**src/rtl/mult_pkg.sv**
```systemverilog
// Shared types for the sequential Booth multiplier: FSM states, Booth opcodes
// and the opcode decode helper used by booth_step.
package mult_pkg;

    localparam int WIDTH_DEF = 32;

    typedef enum logic [1:0] {
        IDLE = 2'd0,
        RUN  = 2'd1,
        DONE = 2'd2
    } state_e;

    typedef enum logic [1:0] {
        NOP = 2'd0,
        ADD = 2'd1,
        SUB = 2'd2
    } booth_op_e;

    // Radix-2 Booth recoding of the {Q[0], q_1} bit pair.
    function automatic booth_op_e booth_decode(input logic q0, input logic q_m1);
        case ({q0, q_m1})
            2'b01:   return ADD;
            2'b10:   return SUB;
            default: return NOP;
        endcase
    endfunction

endpackage

```
**src/rtl/booth_step.sv**
```systemverilog
// One combinational radix-2 Booth iteration: add/subtract M into A as selected
// by {Q[0], q_1}, then arithmetic shift of {A, Q, q_1} right by one bit.
module booth_step
    import mult_pkg::*;
#(
    parameter int AW = 33,
    parameter int QW = 32
) (
    input  logic [AW-1:0] a_in,
    input  logic [QW-1:0] q_in,
    input  logic          q_1_in,
    input  logic [AW-1:0] m_in,
    output logic [AW-1:0] a_out,
    output logic [QW-1:0] q_out,
    output logic          q_1_out
);

    booth_op_e     op;
    logic [AW-1:0] sum;

    always_comb begin
        op  = booth_decode(q_in[0], q_1_in);
        sum = a_in;
        case (op)
            ADD:     sum = a_in + m_in;
            SUB:     sum = a_in - m_in;
            default: sum = a_in;
        endcase
        a_out   = {sum[AW-1], sum[AW-1:1]};
        q_out   = {sum[0], q_in[QW-1:1]};
        q_1_out = q_in[0];
    end

endmodule

```
**src/rtl/mult_booth.sv**
```systemverilog
// Sequential signed WIDTHxWIDTH radix-2 Booth multiplier, one step per clock,
// start/end handshake and Hi/Lo result like the divider. MULT_UNSIGNED_EN adds MULTU.
module mult_booth
    import mult_pkg::*;
#(
    parameter int WIDTH = WIDTH_DEF
) (
    input  logic             clk,
    input  logic             reset,
    input  logic             mult_start,
    input  logic [WIDTH-1:0] a,
    input  logic [WIDTH-1:0] b,
`ifdef MULT_UNSIGNED_EN
    input  logic             mult_unsigned,
`endif
    output logic [WIDTH-1:0] hi,
    output logic [WIDTH-1:0] lo,
    output logic             mult_busy,
    output logic             mult_end
);

`ifdef MULT_UNSIGNED_EN
    localparam int STEPS = WIDTH + 1;
    localparam int QW    = WIDTH + 1;
`else
    localparam int STEPS = WIDTH;
    localparam int QW    = WIDTH;
`endif
    localparam int CW = $clog2(STEPS + 1);

    state_e           state_q, state_d;
    logic [CW-1:0]    cnt_q, cnt_d;
    logic [WIDTH:0]   m_q, m_d;
    logic [WIDTH:0]   acc_q, acc_d;
    logic [QW-1:0]    q_q, q_d;
    logic             q1_q, q1_d;
    logic [WIDTH-1:0] hi_q, hi_d;
    logic [WIDTH-1:0] lo_q, lo_d;
    logic             busy_q, busy_d;
    logic             end_q, end_d;

    logic [WIDTH:0]   acc_step;
    logic [QW-1:0]    q_step;
    logic             q1_step;
    logic             ext_a, ext_b;

    booth_step #(
        .AW (WIDTH + 1),
        .QW (QW)
    ) u_step (
        .a_in    (acc_q),
        .q_in    (q_q),
        .q_1_in  (q1_q),
        .m_in    (m_q),
        .a_out   (acc_step),
        .q_out   (q_step),
        .q_1_out (q1_step)
    );

`ifdef MULT_UNSIGNED_EN
    assign ext_a = mult_unsigned ? 1'b0 : a[WIDTH-1];
    assign ext_b = mult_unsigned ? 1'b0 : b[WIDTH-1];
`else
    assign ext_a = a[WIDTH-1];
    assign ext_b = b[WIDTH-1];
`endif

    always_comb begin
        state_d = state_q;
        cnt_d   = cnt_q;
        m_d     = m_q;
        acc_d   = acc_q;
        q_d     = q_q;
        q1_d    = q1_q;
        hi_d    = hi_q;
        lo_d    = lo_q;
        case (state_q)
            IDLE: begin
                if (mult_start) begin
                    m_d     = {ext_a, a};
                    acc_d   = '0;
`ifdef MULT_UNSIGNED_EN
                    q_d     = {ext_b, b};
`else
                    q_d     = b;
`endif
                    q1_d    = 1'b0;
                    cnt_d   = CW'(STEPS);
                    state_d = RUN;
                end
            end
            RUN: begin
                acc_d = acc_step;
                q_d   = q_step;
                q1_d  = q1_step;
                cnt_d = cnt_q - CW'(1);
                // Last step: publish the product straight from the step result.
                if (cnt_q == CW'(1)) begin
                    state_d = DONE;
`ifdef MULT_UNSIGNED_EN
                    hi_d = {acc_step[WIDTH-2:0], q_step[WIDTH]};
                    lo_d = q_step[WIDTH-1:0];
`else
                    hi_d = acc_step[WIDTH-1:0];
                    lo_d = q_step;
`endif
                end
            end
            DONE: begin
                state_d = IDLE;
            end
            default: begin
                state_d = IDLE;
            end
        endcase
        busy_d = (state_d != IDLE);
        end_d  = (state_d == DONE);
    end

    always_ff @(posedge clk) begin
        if (reset) begin
            state_q <= IDLE;
            cnt_q   <= '0;
            m_q     <= '0;
            acc_q   <= '0;
            q_q     <= '0;
            q1_q    <= 1'b0;
            hi_q    <= '0;
            lo_q    <= '0;
            busy_q  <= 1'b0;
            end_q   <= 1'b0;
        end else begin
            state_q <= state_d;
            cnt_q   <= cnt_d;
            m_q     <= m_d;
            acc_q   <= acc_d;
            q_q     <= q_d;
            q1_q    <= q1_d;
            hi_q    <= hi_d;
            lo_q    <= lo_d;
            busy_q  <= busy_d;
            end_q   <= end_d;
        end
    end

    assign hi        = hi_q;
    assign lo        = lo_q;
    assign mult_busy = busy_q;
    assign mult_end  = end_q;

endmodule
```
**config.mk**
```make
export PLATFORM = ihp-sg13g2
export DESIGN_NAME = mult_booth
export DESIGN_NICKNAME = d
export VERILOG_FILES = /design/src/rtl/mult_pkg.sv /design/src/rtl/booth_step.sv /design/src/rtl/mult_booth.sv
export SDC_FILE = /design/constraint.sdc
export NUM_CORES = 1
export LEC_CHECK = 0
export ABC_CLOCK_PERIOD_IN_PS = 3900
export BUFFER_PORTS_ARGS = -buffer_cell sg13g2_buf_2
export CAP_MARGIN = 15
export CORE_UTILIZATION = 60
export DETAILED_ROUTE_END_ITERATION = 7
export PLACE_DENSITY = 0.83
export SLEW_MARGIN = 30
export SYNTH_ARGS = -nofsm -noshare
export SYNTH_HDL_FRONTEND = slang
export SYNTH_SLANG_ARGS = --single-unit
```
**constraint.sdc**
```tcl
create_clock -name clk -period 3.9 [get_ports clk]
set_input_delay 0.585 -clock clk [delete_from_list [all_inputs] [get_ports clk]]
set_output_delay 0.585 -clock clk [all_outputs]
set_load 0.03 [all_outputs]
```
==> results of run 1 <==
worst max-delay path by stage:
stage / cells after the start / to
5_1_grt: 18 / acc_q[31]$_SDFFE_PP0P_
3_5_place_dp: 18 / acc_q[31]$_SDFFE_PP0P_
2_1_floorplan: 22 / acc_q[31]$_SDFFE_PP0P_
4_1_cts: 18 / acc_q[31]$_SDFFE_PP0P_
3_3_place_gp: 18 / acc_q[31]$_SDFFE_PP0P_
6_report: 19 / acc_q[31]$_SDFFE_PP0P_
flip-flops by register name (all words and copies together) (netlist names):
name / cells
acc_q: 32
cnt_q: 6
hi: 32
lo: 32
m_q: 32
mult_busy: 1
q1_q: 1
q_q: 32
state_q: 2
metrics by stage:
step | cells | total power [mW] | worst slack [ps]
global placement | 1807 | 3.23 | 519
floorplan | 1679 | 3.08 | 925
CTS | 1866 | 5.07 | 260
global route | 1868 | 5.24 | 95.2
finish | 1868 | 5.08 | 326
detailed placement | 1807 | 3.25 | 326
logic make-up (layout without fill, tap and decap cells):
family,Yosys count,count (layout)
other,1,170
buffers and inverters,194,383
DFF,170,170
muxes,41,41
AOI/OAI and AO/OA,327,327
xor gates and xnor gates,89,89
and+or+nand+nor,688,688
critical path: stages (launching register included):
cell	delay, ps
dfrbpq_1	190
buf_1	160
nor4_1	270
and3_1	250
nand4_1	300
or2_1	190
o21ai_1	110
xor2_1	210
a21oi_1	130
nand2_1	60
a221oi_1	70
buf_2	140
o21ai_1	210
and4_1	230
o21ai_1	90
a22oi_1	240
mux2_1	220
a221oi_1	200
nand3_1	120
nand3b_1	60
power groups by stage:
stage          clock [mW]  sequential (mW)  combinational, mW
6_report             1.82             2.52              0.740
5_1_grt              1.91             2.52              0.812
4_1_cts              1.83             2.52              0.722
3_5_place_dp            0             2.54              0.713
3_3_place_gp            0             2.53              0.694
2_1_floorplan           0             2.51              0.566
metal layers:
metal | part of all wire | wire length [um] | GRT usage
Metal5 | 0.0015 | 68 | 0
Metal2 | 0.51 | 22500 | 0.303
Metal3 | 0.43 | 19000 | 0.184
Metal4 | 0.058 | 2570 | 0.00208
placed cells by master (no fill, tap or decap), drive strengths merged, types with 16 or more instances in the layout:
cell type / Yosys / layout
o21ai: 86 / 86
mux2: 41 / 41
nand3: 30 / 30
inv: 52 / 62
nor2: 223 / 223
nor3: 66 / 66
dfrbpq: 170 / 170
nor2b: 21 / 21
a21o: 19 / 19
xnor2: 66 / 66
and2: 36 / 36
nand2b: 17 / 17
nand4: 16 / 16
a221oi: 20 / 20
or2: 16 / 16
xor2: 23 / 23
a21oi: 153 / 153
a22oi: 49 / 49
tiehi: 1 / 170
nand2: 207 / 207
buf: 142 / 321
area by class of cell:
type | count | area [um^2]
multi-input combinational | 1145 | 11000
clock buffer | 49 | 1500
timing repair buffer | 272 | 2220
clock inverter | 10 | 54.4
inverter | 52 | 283
tie | 170 | 1230
sequential | 170 | 8330
fill | 1560 | 8990
timing repair:
action | 4_1_cts | 5_1_grt
resized for setup | 0 | 0
setup buffers | 0 | 2
endpoints found under the setup margin | 0 | 2
==> impl_metrics.yaml, run 1 <==
hold_path:
  holdPathStages: 2
  hp-start: "lo[27]$_SDFFE_PP0P_"
  hold_class: "reg -> reg"
  holdPathEnd: "lo[27]$_SDFFE_PP0P_"
sta:
  finalSetupViolations: 0
  holdWs_ps: 295
  tns_ps: 0
  maxSlewViolCount: 0
  drv_fanout: 1
  fin_crit_sh: 0.916
  rsz0062_at_grt: "false"
  clock.fmax_ghz: 0.280
  relSlewSlack: 0.835
  finalHoldViolCount: 0
  clock_skew_ps: 6.70
  tightest_slew_ps: 413
  period_needed_ps: 3570
synth:
  synth_top_cell_area_share: 0.402
  avgSynthCellArea_um2: 13.7
  ys_seq_area_frac: 0.402
  synth_warnings: 1
  synthFlopType: "dfrbpq_1"
  synth_compound_area_frac: 0.156
  synth_top_cell_by_area: "dfrbpq_1"
  yosys_register_bits: 170
  synthTopCellsByArea: "dfrbpq_1 (40%), nor2_1 (7.8%), nand2_1 (7.2%)"
  synth_comb_area_leader: "simple AND/OR/NAND/NOR gates"
  synth_cells: 1510
  synth_common_cells: "nor2_1 (222), nand2_1 (207), dfrbpq_1 (170), a21oi_1 (153), buf_1 (128)"
  yosys-mux-area-fraction: 0.0359
  synth_area_um2: 20700
  synthXorXnorAreaFrac: 0.0623
  synth.distinct_cells: 32
  synth.most_common_cell: "nor2_1"
  yosys.area_share.simple: 0.277
die:
  die_area_um2: 48800
  tap_cells: 0
  start_util: 0.617
  die_w_um: 221
  pin_count: 133
  num_rows: 48
  die_height_um: 221
  core_area_um2: 33600
route:
  vias_per_cell: 6.03
  drt-pass1-iter-count: 5
  vias: 11268
  drt-total-wl_um: 44100
  wl_per_cell_um: 23.6
  first_iter_violations: 721
  ant_nets: 0
  drc: 0
pwr:
  swShare: 0.218
  p_comb_frac: 0.146
  ir_drop_mv: 4.34
  switchingPower_mw: 1.11
  clkPwrFrac: 0.359
  powerDensity_nw_per_um2: 206
  p_leak_nw: 703
  power_frac_seq: 0.496
  p_int_mw: 3.97
clocking:
  htree_num_levels: 5
  cts_hold_buf: 0
  cts_tree: "done"
  clock_latency_ps: 370
  clockBufferDepth: 3
  clkTransAtPathRegs_ps: 30
  cts_root_buf: "buf_8"
  cts_sinks: 170
  cts_buffers: 49
grt:
  grt_max_degree: 17
  grt_use_total: 0.119
  grt_pass1_wl_um: 69900
  grt_antenna_before_repair: 0
  grt_pass1_vias: 10910
  overflow: 0
setup_path:
  end_kind: "register"
  rr_startpoint: "m_q[10]$_SDFFE_PP0P_"
  r2r_setup_slack_ps: 330
  crit_required_ps: 4150
  cp.arrival_ps: 3820
  critPathLaunch: "m_q[10]$_SDFFE_PP0P_"
  cp_max_fo: 8
  r2r_end: "acc_q[31]$_SDFFE_PP0P_"
  rr_worst_depth: 19
  cp-start-kind: "register"
  path_class: "reg -> reg"
placement:
  globalplace.congestion: 0.540
  place_area_um2: 23000
  numPortBuffers: 132
  hpwl_um: 34400
finish:
  layout-drive-gt1-share: 0.101
  fin_area_um2: 24600
  nets: 1927
  final_util: 0.733
  diodes: 0
  area_delta_synth_final_pct: 18.8
status:
  violations: "max-fanout violations"
  status: "finished, violations left"
flow_run:
  drv_cap: 0
Power figures use the tool's default switching activity.
==> run 2, diff against run 1 <==
--- a/config.mk
+++ b/config.mk
@@ -11,6 +11,7 @@
 export CORE_UTILIZATION = 60
 export DETAILED_ROUTE_END_ITERATION = 7
 export PLACE_DENSITY = 0.83
+export RECOVER_POWER = 100
 export SLEW_MARGIN = 30
 export SYNTH_ARGS = -nofsm -noshare
 export SYNTH_HDL_FRONTEND = slang
==> impl_metrics.yaml, run 2 (synthesized netlist as in run 1, its figures left out) <==
sta:
  tightest_slew_ps: 413
  drv_fanout: 1
  finalSetupViolations: 0
  fin_crit_sh: 0.928
  period_needed_ps: 3620
  tns_ps: 0
  maxSlewViolCount: 0
  relSlewSlack: 0.835
  clock_skew_ps: 7.72
  finalHoldViolCount: 0
  clock.fmax_ghz: 0.276
  rsz0062_at_grt: "false"
die:
  die_w_um: 221
  start_util: 0.617
  die_height_um: 221
  tap_cells: 0
  core_area_um2: 33600
  pin_count: 133
  die_area_um2: 48800
  num_rows: 48
route:
  vias_per_cell: 6.05
  drt-total-wl_um: 44100
  drc: 0
  first_iter_violations: 761
  ant_nets: 0
  vias: 11309
  wl_per_cell_um: 23.6
  drt-pass1-iter-count: 5
grt:
  grt_use_total: 0.119
  grt_pass1_vias: 10910
  grt_pass1_wl_um: 69900
  grt_max_degree: 17
  grt_antenna_before_repair: 0
  overflow: 0
finish:
  seqCellArea_um2: 8330
  nFillCells: 1602
  diodes: 0
  final_common_cell: "nor2_1"
  layout_common_cells: "nor2_1 (222), nand2_1 (207), buf_1 (204), dfrbpq_1 (170), tiehi (170)"
  final_util: 0.729
  area_delta_synth_final_pct: 18.2
  nets: 1927
  multiInputGateArea_um2: 11000
  layout-drive-gt1-share: 0.0648
clocking:
  cts_sinks: 170
  htree_num_levels: 5
  clockBufferDepth: 3
  cts_tree: "done"
  cts_hold_buf: 0
  cts_root_buf: "buf_8"
  clkTransAtPathRegs_ps: 30
  clock_latency_ps: 370
  cts_buffers: 49
hold_path:
  hp-start: "hi[30]$_SDFFE_PP0P_"
  holdPathStages: 2
  hold_class: "reg -> reg"
pwr:
  ir_drop_mv: 4.33
  p_total_mw: 5.07
  p_leak_nw: 700
  powerDensity_nw_per_um2: 207
flow_run:
  drv_cap: 0
setup_path:
  cp_slowest_cell: "nand4_1"
  cp.arrival_ps: 3870
  cp_cell_sequence: "buf_1 > nor4_1 > and3_1 > nand4_1 > or2_1 > o21ai_1 > xor2_1 > a21oi_1 > nand2_1 > a221oi_1 > buf_1 > o21ai_1 > and4_1 > o21ai_1 > a22oi_1 > mux2_1 > a221oi_1 > nand3_1 > nand3b_1"
  end_kind: "register"
  path_class: "reg -> reg"
  rr_worst_depth: 19
  cp-start-kind: "register"
  cp_max_fo: 8
  crit_required_ps: 4150
  rr_startpoint: "m_q[10]$_SDFFE_PP0P_"
  crit_top_cell: "o21ai_1"
  critPathLaunch: "m_q[10]$_SDFFE_PP0P_"
  max_stage_delay_ps: 300
placement:
  hpwl_um: 34400
  globalplace.congestion: 0.540
  numPortBuffers: 132
status:
  violations: "max-fanout violations"
  status: "finished, violations left"
## run 2: cell count changes in the layout (fill, tap and decap cells not counted)
cell	before	now
buf_2	135	68
buf_1	137	204
## run 2: path summary, 6_finish.rpt
path	slack [ps]	endpoint
setup / recovery	280	acc_q[31]$_SDFFE_PP0P_
hold / removal	290	hi[30]$_SDFFE_PP0P_
setup reg to reg	280	acc_q[31]$_SDFFE_PP0P_
hold reg to reg	290	hi[30]$_SDFFE_PP0P_
## run 2: metal layers
layer,global-route usage,routed length (um),vias to the layer above
Metal5,0,48,-
Metal4,0.00208,2480,6
Metal3,0.184,19000,461
Metal2,0.303,22600,5089
Metal1,-,-,5753
## run 2: power by group
part,internal (mW),switching [mW]
registers,2.46,0.0557
clock network,1.22,0.597
logic,0.282,0.455
## run 2: layout make-up
cell class | instances | area share
tie cells | 170 | 0.0504
inverters | 52 | 0.0116
clock inverters | 10 | 0.00222
multi-input cells | 1145 | 0.449
clock buffers | 49 | 0.0614
flip-flops and latches | 170 | 0.340
repair buffers | 272 | 0.0856
## run 2: metrics by stage
step	cells	setup slack (ps)	hold WS, ps	instance area (um^2)
after CTS	1866	260	293	24600
after detailed placement	1807	326	286	23000
after global placement	1807	519	285	23000
final	1868	280	292	24500
after global routing	1868	58.9	299	24500
after floorplan	1679	925	281	22000
## run 2: what timing repair did
action | 4_1_cts | 5_1_grt
setup buffers | 0 | 2
setup endpoints to repair | 0 | 2
resized for setup | 0 | 0
## run 2: worst max-delay path, delay by kind of cell, from the launching register on
kind / cells / cell delay [ps]
buffers and inverters: 2 / 320
AND/OR/NAND/NOR: 8 / 1480
XOR/XNOR: 1 / 210
multiplexers: 1 / 220
AO/OA/AOI/OAI: 7 / 1070
flip-flops: 1 / 190
